## src/rtl/input_req_ctrl_if.sv

```systemverilog
// Bundle between one input port's ingress/arbitration/cache-read logic and its
// request controller. The controller attaches to the slave modport.
`ifndef PORT_NUB_TOTAL
`define PORT_NUB_TOTAL 4
`endif

interface input_req_ctrl_if #(
    parameter int PORT_NUB = `PORT_NUB_TOTAL,
    parameter int ADDR_W   = 10,
    parameter int LEN_W    = 4
);
    localparam int WIDTH_OUT = $clog2(PORT_NUB);

    logic                 desc_valid;
    logic                 desc_ready;
    logic [WIDTH_OUT-1:0] desc_dest;
    logic [ADDR_W-1:0]    desc_addr;
    logic [LEN_W-1:0]     desc_len;
    logic [PORT_NUB-1:0]  req_out;
    logic [PORT_NUB-1:0]  grant_in;
    logic                 rd_en;
    logic [ADDR_W-1:0]    rd_addr;
    logic [WIDTH_OUT-1:0] rd_port;
    logic                 rd_last;
    logic                 err_self;
    logic                 err_grant;

    modport master (
        output desc_valid, desc_dest, desc_addr, desc_len, grant_in,
        input  desc_ready, req_out, rd_en, rd_addr, rd_port, rd_last,
               err_self, err_grant
    );

    modport slave (
        input  desc_valid, desc_dest, desc_addr, desc_len, grant_in,
        output desc_ready, req_out, rd_en, rd_addr, rd_port, rd_last,
               err_self, err_grant
    );
endinterface

```

## src/rtl/input_req_ctrl.sv

```systemverilog
// Per-input-port request controller: queues packet descriptors, requests the
// destination output arbiter and streams cache read addresses while granted.
`ifndef PORT_NUB_TOTAL
`define PORT_NUB_TOTAL 4
`endif

module input_req_ctrl #(
    parameter int NUB      = 0,
    parameter int PORT_NUB = `PORT_NUB_TOTAL,
    parameter int DEPTH    = 8,
    parameter int ADDR_W   = 10,
    parameter int LEN_W    = 4
) (
    input logic             clk,
    input logic             rst_n,
    input_req_ctrl_if.slave bus
);
    localparam int WIDTH_OUT = $clog2(PORT_NUB);
    localparam int PTR_W     = $clog2(DEPTH);
    localparam int CNT_W     = PTR_W + 1;

    typedef enum logic {IDLE, BUSY} state_e;

    typedef struct packed {
        logic [WIDTH_OUT-1:0] dest;
        logic [ADDR_W-1:0]    addr;
        logic [LEN_W-1:0]     len;
    } desc_t;

    desc_t                fifo_mem [DEPTH];
    desc_t                in_desc;
    desc_t                head;
    logic [PTR_W-1:0]     wr_ptr_q, wr_ptr_d;
    logic [PTR_W-1:0]     rd_ptr_q, rd_ptr_d;
    logic [CNT_W-1:0]     count_q, count_d;
    state_e               state_q, state_d;
    logic [WIDTH_OUT-1:0] cur_dest_q, cur_dest_d;
    logic [ADDR_W-1:0]    cur_addr_q, cur_addr_d;
    logic [LEN_W-1:0]     beats_left_q, beats_left_d;
    logic                 err_self_q, err_self_d;
    logic                 push_hs, push, pop, beat, last_beat, fifo_empty;
    logic [PORT_NUB-1:0]  req_vec;

    assign in_desc    = '{dest: bus.desc_dest, addr: bus.desc_addr, len: bus.desc_len};
    assign head       = fifo_mem[rd_ptr_q];
    assign fifo_empty = (count_q == '0);

    // Readiness looks at occupancy only, so a same-cycle pop never frees a slot.
    assign bus.desc_ready = (count_q != CNT_W'(DEPTH));
    assign push_hs        = bus.desc_valid && bus.desc_ready;
    assign push           = push_hs && (bus.desc_dest != WIDTH_OUT'(NUB));
    assign err_self_d     = push_hs && (bus.desc_dest == WIDTH_OUT'(NUB));

    assign beat      = (state_q == BUSY) && bus.grant_in[cur_dest_q];
    assign last_beat = beat && (beats_left_q == '0);

    // NOTE: every always_comb output gets a default first so no latch is inferred.
    always_comb begin
        state_d      = state_q;
        cur_dest_d   = cur_dest_q;
        cur_addr_d   = cur_addr_q;
        beats_left_d = beats_left_q;
        pop          = 1'b0;
        req_vec      = '0;
        unique case (state_q)
            IDLE: begin
                if (!fifo_empty) begin
                    pop          = 1'b1;
                    state_d      = BUSY;
                    cur_dest_d   = head.dest;
                    cur_addr_d   = head.addr;
                    beats_left_d = head.len;
                end
            end
            BUSY: begin
                req_vec = PORT_NUB'(1) << cur_dest_q;
                if (beat) begin
                    cur_addr_d   = cur_addr_q + ADDR_W'(1);
                    beats_left_d = beats_left_q - LEN_W'(1);
                    // Chain straight into the next packet to avoid an idle cycle.
                    if (last_beat) begin
                        if (!fifo_empty) begin
                            pop          = 1'b1;
                            cur_dest_d   = head.dest;
                            cur_addr_d   = head.addr;
                            beats_left_d = head.len;
                        end else begin
                            state_d = IDLE;
                        end
                    end
                end
            end
            default: state_d = IDLE;
        endcase
    end

    assign wr_ptr_d = wr_ptr_q + PTR_W'(push);
    assign rd_ptr_d = rd_ptr_q + PTR_W'(pop);
    assign count_d  = count_q + CNT_W'(push) - CNT_W'(pop);

    assign bus.req_out   = req_vec;
    assign bus.rd_en     = beat;
    assign bus.rd_last   = last_beat;
    assign bus.rd_addr   = cur_addr_q;
    assign bus.rd_port   = cur_dest_q;
    assign bus.err_self  = err_self_q;
    assign bus.err_grant = (state_q == IDLE) ? (|bus.grant_in)
                                             : (|(bus.grant_in & ~req_vec));

    // NOTE: sequential state uses non-blocking assignments only.
    always_ff @(posedge clk or negedge rst_n) begin
        if (!rst_n) begin
            state_q      <= IDLE;
            wr_ptr_q     <= '0;
            rd_ptr_q     <= '0;
            count_q      <= '0;
            cur_dest_q   <= '0;
            cur_addr_q   <= '0;
            beats_left_q <= '0;
            err_self_q   <= 1'b0;
        end else begin
            state_q      <= state_d;
            wr_ptr_q     <= wr_ptr_d;
            rd_ptr_q     <= rd_ptr_d;
            count_q      <= count_d;
            cur_dest_q   <= cur_dest_d;
            cur_addr_q   <= cur_addr_d;
            beats_left_q <= beats_left_d;
            err_self_q   <= err_self_d;
        end
    end

    // NOTE: descriptor storage is not reset; occupancy alone says which slots are valid.
    always_ff @(posedge clk) begin
        if (push) fifo_mem[wr_ptr_q] <= in_desc;
    end
endmodule

```

## src/flat_wrapper.sv

```systemverilog
// flat-port wrapper written by rule: the top's interface ports become plain ports
module input_req_ctrl_flat 
#(
    parameter int NUB      = 0,
    parameter int PORT_NUB = `PORT_NUB_TOTAL,
    parameter int DEPTH    = 8,
    parameter int ADDR_W   = 10,
    parameter int LEN_W    = 4
)
  (clk, rst_n, bus_desc_valid, bus_desc_dest, bus_desc_addr, bus_desc_len, bus_grant_in, bus_desc_ready, bus_req_out, bus_rd_en, bus_rd_addr, bus_rd_port, bus_rd_last, bus_err_self, bus_err_grant);
  input_req_ctrl_if #(.PORT_NUB(PORT_NUB), .ADDR_W(ADDR_W), .LEN_W(LEN_W)) bus_i ();
  input logic clk;
  input logic rst_n;
  input wire logic [$bits(bus_i.desc_valid)-1:0] bus_desc_valid;
  input wire logic [$bits(bus_i.desc_dest)-1:0] bus_desc_dest;
  input wire logic [$bits(bus_i.desc_addr)-1:0] bus_desc_addr;
  input wire logic [$bits(bus_i.desc_len)-1:0] bus_desc_len;
  input wire logic [$bits(bus_i.grant_in)-1:0] bus_grant_in;
  output wire logic [$bits(bus_i.desc_ready)-1:0] bus_desc_ready;
  output wire logic [$bits(bus_i.req_out)-1:0] bus_req_out;
  output wire logic [$bits(bus_i.rd_en)-1:0] bus_rd_en;
  output wire logic [$bits(bus_i.rd_addr)-1:0] bus_rd_addr;
  output wire logic [$bits(bus_i.rd_port)-1:0] bus_rd_port;
  output wire logic [$bits(bus_i.rd_last)-1:0] bus_rd_last;
  output wire logic [$bits(bus_i.err_self)-1:0] bus_err_self;
  output wire logic [$bits(bus_i.err_grant)-1:0] bus_err_grant;
  assign bus_i.desc_valid = bus_desc_valid;
  assign bus_i.desc_dest = bus_desc_dest;
  assign bus_i.desc_addr = bus_desc_addr;
  assign bus_i.desc_len = bus_desc_len;
  assign bus_i.grant_in = bus_grant_in;
  assign bus_desc_ready = bus_i.desc_ready;
  assign bus_req_out = bus_i.req_out;
  assign bus_rd_en = bus_i.rd_en;
  assign bus_rd_addr = bus_i.rd_addr;
  assign bus_rd_port = bus_i.rd_port;
  assign bus_rd_last = bus_i.rd_last;
  assign bus_err_self = bus_i.err_self;
  assign bus_err_grant = bus_i.err_grant;
  input_req_ctrl #(.NUB(NUB), .PORT_NUB(PORT_NUB), .DEPTH(DEPTH), .ADDR_W(ADDR_W), .LEN_W(LEN_W)) u_core (.clk(clk), .rst_n(rst_n), .bus(bus_i));
endmodule
```

## config.mk

```make
export PLATFORM = ihp-sg13g2
export DESIGN_NAME = input_req_ctrl_flat
export DESIGN_NICKNAME = d
export VERILOG_FILES = /design/src/rtl/input_req_ctrl_if.sv /design/src/rtl/input_req_ctrl.sv /design/src/flat_wrapper.sv
export SDC_FILE = /design/constraint.sdc
export NUM_CORES = 1
export LEC_CHECK = 0
export BUFFER_PORTS_ARGS = -buffer_cell sg13g2_buf_2
export CORE_ASPECT_RATIO = 1.4
export CORE_MARGIN = 20
export CORE_UTILIZATION = 60
export DETAILED_ROUTE_END_ITERATION = 6
export PLACE_DENSITY = 0.87
export SYNTH_ARGS = -nofsm -noshare
export SYNTH_HDL_FRONTEND = slang
export SYNTH_SLANG_ARGS = --single-unit
```

## constraint.sdc

```tcl
create_clock -name clk -period 1.5 [get_ports clk]
set_input_delay 0.15 -clock clk [delete_from_list [all_inputs] [get_ports clk]]
set_output_delay 0.15 -clock clk [all_outputs]
set_load 0.05 [all_outputs]
```

=== Yosys cells after proc, flatten, opt, wreduce, memory -nomap -nowiden ===
Memory sizes are Yosys's and may differ from the RTL's.
Index checks and enable logic that the tools add are counted.

* Bits in registers: 28
* Memory bits (writable): 128
* Bits of input ports: 23
* Output and inout bits: 21
* Memories: 1

{| class="wikitable"
|+ Memory list
! name !! depth !! bits a word !! read ports !! clocked after Yosys merged registers in !! wr ports !! line !! source
|-
| u_core.fifo_mem || 8 || 16 || 1 || 0 || 1 || input_req_ctrl.sv:30 || <nowiki>desc_t fifo_mem [DEPTH];</nowiki>
|}

* Add/sub/neg operators: 6
* $lt $le $gt $ge: 1
* Eq/ne operators: 4
* Shift operators: 1
* Mux-type cells: 27
* Bitwise operators: 3
* Reductions and logical operators: 13

{| class="wikitable"
|+ Operator list
! cell !! count
|-
| 10-bit 2-to-1 mux || 4
|-
| 4-bit 2-to-1 mux || 5
|-
| 10-bit case mux with 2 select lines || 1
|-
| 10-bit by 1-bit adder with 10-bit output (second input constant) || 1
|-
| 1-bit 2-to-1 mux || 9
|-
| 4-bit zero test || 2
|-
| 4-bit case mux with 2 select lines || 1
|-
| 4-bit OR reduction || 2
|-
| 3-bit by 1-bit adder with 3-bit output || 2
|-
| 2-bit 2-to-1 mux || 3
|-
| 2-bit inequality test (second input constant) || 3
|-
| 1-bit logical AND || 5
|-
| 4-bit by 1-bit adder with 4-bit output || 1
|-
| 4-bit bitwise AND || 1
|-
| 4-bit inequality test (second input constant) || 1
|-
| 4-bit NOT || 1
|-
| 1-bit case mux with 2 select lines || 2
|-
| 2-bit case mux with 2 select lines || 1
|-
| 2-bit AND reduction || 2
|-
| 1-bit by 2-bit left shift with 4-bit output (first input constant) || 1
|-
| 4-bit by 1-bit subtractor with 4-bit output || 1
|-
| 4-bit by 1-bit subtractor with 4-bit output (second input constant) || 1
|-
| 2-bit by 3-bit < comparator with 1-bit output (second input constant) || 1
|-
| 1-bit binary-select mux with 2-bit select || 1
|-
| other kinds (3) || 3
|}

=== Longest topological paths before layout ===
Gate-level depths: netlist (run 1).

* Depth after elaboration: 8
* Gate-level depth with buffers: 9

=== Least setup slack after synthesis (run 1) ===
No wires, ideal clock.

* Path kind: reg-to-reg
* Start point: reg u_core.cur_dest_q[1] (netlist: u_core.bus.rd_port[1])
* End point: reg u_core.count_q[2]
* Setup time: 0.138 ns
* Arrival time: 1.265 ns
* Slack: 0.097 ns
* Stages on the path, launching flop included: 8
* Buffers on the path: 2
* Period minus slack after synthesis: 1.403 ns
* Path through: dfrbpq_1 -> buf_4 -> mux4_1 -> a21o_2 -> buf_8 -> nor2_2 -> a22oi_1 -> a221oi_1

* Longest elaborated chain between the ends: 8

{| class="wikitable"
|+ Ends and longest elaborated chain
! element !! line !! source
|-
| start: declaration || input_req_ctrl.sv:37 || <nowiki>logic [WIDTH_OUT-1:0] cur_dest_q, cur_dest_d;</nowiki>
|-
| start signal: assignment || input_req_ctrl.sv:126 || <nowiki>cur_dest_q <= cur_dest_d;</nowiki>
|-
| 1-bit binary-select mux with 2-bit select * || input_req_ctrl.sv:54 || <nowiki>assign beat = (state_q == BUSY) && bus.grant_in[cur_dest_q];</nowiki>
|-
| 1-bit 2-to-1 mux (not written as such) * || input_req_ctrl.sv:54 ||
|-
| 1-bit logical AND * || input_req_ctrl.sv:54 ||
|-
| 1-bit logical AND || input_req_ctrl.sv:55 || <nowiki>assign last_beat = beat && (beats_left_q == '0);</nowiki>
|-
| 1-bit 2-to-1 mux || input_req_ctrl.sv:81 || <nowiki>if (last_beat) begin</nowiki>
|-
| 1-bit 2-to-1 mux * || input_req_ctrl.sv:77 || <nowiki>if (beat) begin</nowiki>
|-
| 1-bit case mux with 2 select lines * || input_req_ctrl.sv:65 || <nowiki>unique case (state_q)</nowiki>
|-
| 4-bit by 1-bit subtractor with 4-bit output * || input_req_ctrl.sv:99 || <nowiki>assign count_d = count_q + CNT_W'(push) - CNT_W'(pop);</nowiki>
|-
| named net u_core.count_d[2] || input_req_ctrl.sv:35 || <nowiki>logic [CNT_W-1:0] count_q, count_d;</nowiki>
|-
| end signal: assignment || input_req_ctrl.sv:125 || <nowiki>count_q <= count_d;</nowiki>
|-
| end: declaration || input_req_ctrl.sv:35 ||
|}

The timed path passes the listed nets; every way through them passes the cells marked *. The select of a mux whose other input is x is not followed.
A chain may end at the register's enable or synchronous reset.

=== Worst setup path after layout (run 1) ===
* Start point: reg u_core.count_q[3]
* End point: reg u_core.count_q[1]

* Longest elaborated chain between the ends: 6
* Elaborated cells on any way between the ends: 10
* Those cells by class: 2 x add/sub; 1 x eq/ne; 4 x mux; 3 x reduce/logical

{| class="wikitable"
|+ Ends and longest elaborated chain
! element !! line
|-
| branches (longest 5 deep; another with 4-bit by 1-bit adder with 4-bit output) || --
|-
| 4-bit by 1-bit subtractor with 4-bit output * || input_req_ctrl.sv:99
|-
| named net u_core.count_d[1] || input_req_ctrl.sv:35
|}

Mark *: on every way through the listed nets, which the timed path passes.

==> results of run 1 <==
==> power by group through the flow <==
stage	combinational [uW]	sequential, uW	clock [uW]
4_1_cts	5010	9290	4570
3_5_place_dp	4900	9320	0
3_3_place_gp	4760	9200	0
2_1_floorplan	3930	9140	0
5_1_grt	5390	9450	4750
6_report	5040	9300	4550
==> metrics by stage <==
step / instances / total power [uW] / setup slack [ps] / area [um2] / util
3_5_place_dp: 721 / 14200 / 98.9 / 14900 / 0.670
2_1_floorplan: 681 / 13100 / 97.4 / 14800 / -
5_1_grt: 777 / 19600 / -32.8 / 16500 / 0.742
4_1_cts: 776 / 18900 / 19.1 / 16500 / 0.740
3_3_place_gp: 721 / 14000 / 135 / 14900 / 0.670
6_report: 777 / 18900 / 69.5 / 16500 / 0.742
==> synth_stat cells (2+ instances only) <==
master and number:
a21o_1 2, a21oi_1 12, a221oi_1 11, a22oi_1 5, and2_1 6, and3_1 2, and4_1 2, buf_1 20
buf_2 14, buf_4 11, buf_8 16, dfrbpq_1 156, inv_1 16, mux2_1 138, mux4_1 33, nand2_1 15
nand2b_1 8, nand3_1 7, nand4_1 6, nor2_1 14, nor2_2 2, nor2b_1 7, nor3_1 5, nor4_1 5
o21ai_1 26, or4_1 2, xnor2_1 7
==> state kept, by name (all words and copies together) (netlist names) <==
register,count
u_core.fifo_mem,128
u_core.bus.rd_addr,10
u_core.beats_left_q,4
u_core.count_q,4
u_core.rd_ptr_q,3
u_core.wr_ptr_q,3
u_core.bus.rd_port,2
u_core.bus.err_self,1
u_core.state_q,1
==> cells by family after synthesis <==
family / synth area share
AOI/OAI and AO/OA: 0.0443
xor gates and xnor gates: 0.00734
buffers and inverters: 0.0681
DFF: 0.552
muxes: 0.272
other: 0.000525
and+or+nand+nor: 0.0555
==> per-layer routing <==
layer / vias to the layer above / track usage
Metal1: 2480 / -
Metal2: 2470 / 0.267
Metal3: 199 / 0.128
Metal4: 0 / 0.00173
Metal5: - / 0
==> worst paths after layout <==
path,startpoint,to,cells after the start
max,u_core.count_q[3]$_DFF_PN0_,u_core.count_q[1]$_DFF_PN0_,7
min,bus_desc_addr[2],u_core.fifo_mem[5][6]$_DFFE_PP_,2
max reg2reg,u_core.count_q[3]$_DFF_PN0_,u_core.count_q[1]$_DFF_PN0_,7
min reg2reg,u_core.bus.rd_addr[9]$_DFFE_PN0P_,u_core.bus.rd_addr[9]$_DFFE_PN0P_,2
max in group asynchronous,rst_n,u_core.wr_ptr_q[1]$_DFF_PN0_,3
min in group asynchronous,rst_n,u_core.count_q[0]$_DFF_PN0_,2
==> layout make-up <==
type                    instances  share of cell area
clock buffers                  49              0.0910
clock inverters                 4             0.00132
inverters                      16             0.00538
multi-input cells             319               0.318
flip-flops and latches        156               0.463
tie cells                     128              0.0562
repair buffers                105              0.0655
==> critical path, delay by kind of cell, from the launching register on <==
| kind | cells | cell delay [ps] |
|---|---|---|
| compound gates | 2 | 280 |
| simple gates | 2 | 430 |
| flops | 1 | 230 |
| mux | 1 | 90 |
| buf+inv | 2 | 310 |
==> repair_timing <==
action / 4_1_cts / 5_1_grt
hold endpoints to repair: 1 / 3
resized for setup: 1 / 8
setup endpoints to repair: 1 / 29
hold buffers: 2 / 1
pin swaps: 0 / 1
==> reports/metrics.yaml, run 1 <==
global_route:
  grt_pass1_wl_um: 39100
  grt_pass1_vias: 5240
  grt_remaining_overflow: 0
  grt_usage: 0.0947
  antenna_found_initial: 0
  grt_max_degree: 17
timing:
  setup_viol: 0
  worst_pin_slew_ps: 374
  holdWs_ps: 27.0
  final.setup_skew_ps: 7.30
  fmaxAchievable_ghz: 0.699
  drv_slew: 0
  fanout_violations: 1
  hold_violations: 0
  max_slew_margin: 0.851
  min_period_over_period: 0.954
  fin_crit_ps: 1430
  tns_ps: 0
finish:
  ff_latch_area_um2: 7640
  num-fill-cells: 805
  layout_commonest_cell: "dfrbpq_1"
  drive_gt1_frac: 0.166
  fin_nets: 798
  final_cell_mix: "dfrbpq_1, mux2_1, tiehi, buf_2, buf_8"
  antenna_cells: 0
  area_growth_syn_to_layout_pct: 19.4
  multiInputGateArea_um2: 5250
cts:
  clkSinkCount: 156
  cts.path.max_buffers: 3
  cts_setup_buffers: 0
  cts_tree: "done"
  cts_buffers: 49
  cts_max_level: 5
  clk_latency_ps: 370
  cts_root_buf: "buf_8"
  clk_pin_slew_ps: 30
placed_design:
  port_buffers: 43
  gp_congestion: 0.514
  hpwl_um: 17600
power:
  p_leak_uw: 0.510
  vdd_drop_max_mv: 8.30
  p_switching_uw: 4550
  power.density_nw_per_um2: 1140
  combinationalPowerShare: 0.267
  seqPwrFrac: 0.492
  internal_power_uw: 14300
  power.share.clock: 0.241
  p_sw_frac: 0.241
synth:
  synth_largest_area_cell: "dfrbpq_1"
  yosys.cell_types.count: 33
  seq_area_frac_synth: 0.552
  ys_warn_count: 1
  avgSynthCellArea_um2: 25.0
  ys_top_cells_by_area: "dfrbpq_1, mux2_1, mux4_1, buf_8, o21ai_1"
  synthCells: 554
  ys_ff_latch: 156
  synth.cell_area_um2: 13800
  netlist.area_leader.share: 0.552
  synth_flop_cell: "dfrbpq_1"
min_path:
  hp-class: "in2reg"
setup_path:
  crit_type: "reg2reg"
  worstPathArrival_ps: 1680
  crit_path_frequent_cell: "buf_1"
  startpoint_type: "flip-flop"
  crit_chain: "nor2b_1 -> a21oi_1 -> buf_1 -> buf_1 -> nor4_1 -> a21o_1 -> mux2_1"
  end_kind: "flip-flop"
  cp_data_required_time_ps: 1750
  cpPeakStageDelay_ps: 230
  crit_fanout: 6
  critPathSlowestCell: "dfrbpq_1"
  r2r_slack_ps: 70
drt:
  viasPerCell: 6.63
  drtPass1Iterations: 4
  drt-initial-drc-count: 266
  highest_layer: "Metal4"
  drtAntennaViolNets: 0
  routed_wirelength_um: 25000
  drt-wirelength-per-cell_um: 32.2
  dr_wl_metal4_um: 1080
  dr_wl_metal3_um: 9870
  wl_metal2_um: 14100
  vias: 5149
  drc: 0
floorplan:
  io-pin-count: 44
  start_util: 0.621
  die_x_um: 168
  num_rows: 46
  tap_cells: 0
  die_area_um2: 37000
  die_y_um: 220
  core_area_um2: 22300
run_status:
  outcome: "finished, violations left"
  violations: "fanout limit"
run:
  max_cap_violations: 0
No activity file was read; power rests on OpenSTA's default activity.
==> inputs of run 2 (changes only) <==
- CORE_ASPECT_RATIO: 1.4 -> 0.7
==> reports/metrics.yaml, run 2 (synthesized netlist as in run 1, its figures left out) <==
drt:
  drc: 0  # unchanged
  drtPass1Iterations: 5  # +1
  vias: 5120  # -0.56%
  drt-wirelength-per-cell_um: 33.4  # +3.8%
  drtAntennaViolNets: 0  # unchanged
  routed_wirelength_um: 26300  # +5.0%
  drt-initial-drc-count: 308  # +16%
  viasPerCell: 6.51  # -1.7%
setup_path:
  crit_fanout: 7  # +1
  r2r_slack_ps: 70  # about the same
  r2r-end: "u_core.fifo_mem[2][2]$_DFFE_PP_"
  crit_chain: "nor2b_1 -> a21o_1 -> nor4_1 -> buf_2 -> mux2_1"
  ff2ff_path_depth: 5  # -2
  crit_type: "reg2reg"
  cp-startpoint: "u_core.count_q[3]$_DFF_PN0_"
  critPathSlowestCell: "nor4_1"
  cp_data_required_time_ps: 1750  # about the same
  cpPeakStageDelay_ps: 340  # +110 ps
  r2r-start: "u_core.count_q[3]$_DFF_PN0_"
  startpoint_type: "flip-flop"
  worstPathArrival_ps: 1670  # about the same
  end_kind: "flip-flop"
timing:
  final.setup.worst_slack_ps: 71.9  # +2.41 ps
  fin_crit_ps: 1430  # -2.41 ps
  hold_violations: 0  # unchanged
  rsz0062_at_grt: "false"
  setup_viol: 0  # unchanged
  min_period_over_period: 0.952  # -0.00161
  drv_slew: 0  # unchanged
  worst_pin_slew_ps: 401  # +26.6 ps
  max_slew_margin: 0.840  # -0.0106
  tns_ps: 0  # unchanged
  final.setup_skew_ps: 6.39  # -0.915 ps
  fmaxAchievable_ghz: 0.700  # +0.17%
  fanout_violations: 1  # unchanged
cts:
  clk_latency_ps: 370  # about the same
  cts_max_level: 5  # unchanged
  clkSinkCount: 156  # unchanged
  cts.path.max_buffers: 3  # unchanged
  cts_buffers: 49  # unchanged
  cts_tree: "done"
  cts_root_buf: "buf_8"
  clk_pin_slew_ps: 30  # about the same
power:
  p_leak_uw: 0.482  # -5.5%
  vdd_drop_max_mv: 16.0  # +93%
  power_uw: 18900  # +0.17%
  p_switching_uw: 4620  # +1.5%
  seqPwrFrac: 0.493  # about the same
  power.density_nw_per_um2: 1150  # +0.44%
  internal_power_uw: 14300  # -0.26%
  power.share.clock: 0.243  # +0.002
  p_sw_frac: 0.244  # +0.00329
  combinationalPowerShare: 0.264  # -0.003
finish:
  area_growth_syn_to_layout_pct: 19.1
  ff_latch_area_um2: 7640  # unchanged
  largest_register_ffs: 128  # unchanged
  layout_commonest_cell: "dfrbpq_1"
  fin_nets: 807  # +1.1%
  drive_gt1_frac: 0.155  # -0.0108
  num-fill-cells: 791  # -1.7%
  top_register: "u_core.fifo_mem"
  final_cell_mix: "dfrbpq_1, mux2_1, tiehi, buf_2, buf_1"
  multiInputGateArea_um2: 5260  # +0.10%
  antenna_cells: 0  # unchanged
floorplan:
  start_util: 0.632  # +0.0112
  die_x_um: 221  # +32%
  num_rows: 32  # -30%
  core_area_um2: 21900  # -1.8%
  tap_cells: 0  # unchanged
  die_y_um: 167  # -24%
  io-pin-count: 44  # unchanged
  die_area_um2: 37000  # about the same
global_route:
  grt_use_metal2: 0.233  # -0.0339
  antenna_found_initial: 0  # unchanged
  grt_pass1_wl_um: 40100  # +2.6%
  grt_util_metal3: 0.155  # +0.0278
  grt_usage: 0.0956  # +0.000874
  grt_util_metal4: 0.00189  # +0.000161
  grt_pass1_vias: 5354  # +2.2%
  grt_most_used_layer: "Metal2"
  grt_max_degree: 17  # unchanged
  grt_remaining_overflow: 0  # unchanged
run_status:
  violations: "fanout limit"
  outcome: "finished, violations left"
min_path:
  worst_hold_startpoint: "bus_desc_addr[8]"
  min_to: "u_core.fifo_mem[4][12]$_DFFE_PP_"
  hold_depth: 2  # unchanged
  hp-class: "in2reg"
placed_design:
  gp_congestion: 0.472  # -8.2%
  hpwl_um: 18000  # +2.0%
  port_buffers: 43  # unchanged
  pre_cts_ws_ps: 8.11  # -90.8 ps
run:
  max_cap_violations: 0  # unchanged
## run 2: timing repair
action	in CTS	in global routing
hold buffers	3	0
hold endpoints to repair	3	0
gates resized for setup	1	7
endpoints found under the setup margin	5	24
setup buffers	2	1
pin swaps	1	0
## run 2: worst max path at each step
stage                                         to  slack, ps  depth (start not counted)
2_1_floorplan        u_core.count_q[2]$_DFF_PN0_        100                          7
3_3_place_gp    u_core.fifo_mem[1][13]$_DFFE_PP_         30                          7
3_5_place_dp     u_core.fifo_mem[5][2]$_DFFE_PP_          8                          6
4_1_cts          u_core.fifo_mem[1][1]$_DFFE_PP_         30                          6
5_1_grt        u_core.bus.rd_addr[7]$_DFFE_PN0P_          3                          7
6_report         u_core.fifo_mem[2][2]$_DFFE_PP_         70                          5
## run 2: through the flow
stage | instances | hold WS, ps | utilization | instance area (um2)
5_1_grt | 786 | 2.47 | 0.753 | 16500
2_1_floorplan | 681 | 234 | - | 14800
3_3_place_gp | 727 | 298 | 0.678 | 14800
6_report | 786 | 30.4 | 0.753 | 16500
3_5_place_dp | 727 | 303 | 0.678 | 14800
4_1_cts | 785 | 8.53 | 0.751 | 16400
## run 2: critical path: cells and delay by family, from the launching register on
family                 cells  cell delay (ps)
and+or+nand+nor            2              460
buffers and inverters      1              270
DFF                        1              210
muxes                      1              200
AOI/OAI and AO/OA          1              170
## run 2: layout make-up
class,count,area share
repair buffers,114,0.0627
clock inverters,4,0.00132
flip-flops and latches,156,0.464
inverters,16,0.00539
tie cells,128,0.0564
multi-input cells,319,0.319
clock buffers,49,0.0913
## run 2: per-layer routing
metal	vias up	wire length, um
Metal2	2406	13300
Metal4	2	1170
Metal5	-	16
Metal1	2500	-
Metal3	212	11800
## run 2: power groups by stage
| stage | registers, uW | logic [uW] | clock network (uW) |
|---|---|---|---|
| floorplan | 9140 | 3930 | 0 |
| global placement | 9210 | 4660 | 0 |
| detailed placement | 9320 | 4830 | 0 |
| CTS | 9330 | 4950 | 4600 |
| global route | 9490 | 5320 | 4770 |
| finish | 9340 | 5000 | 4590 |
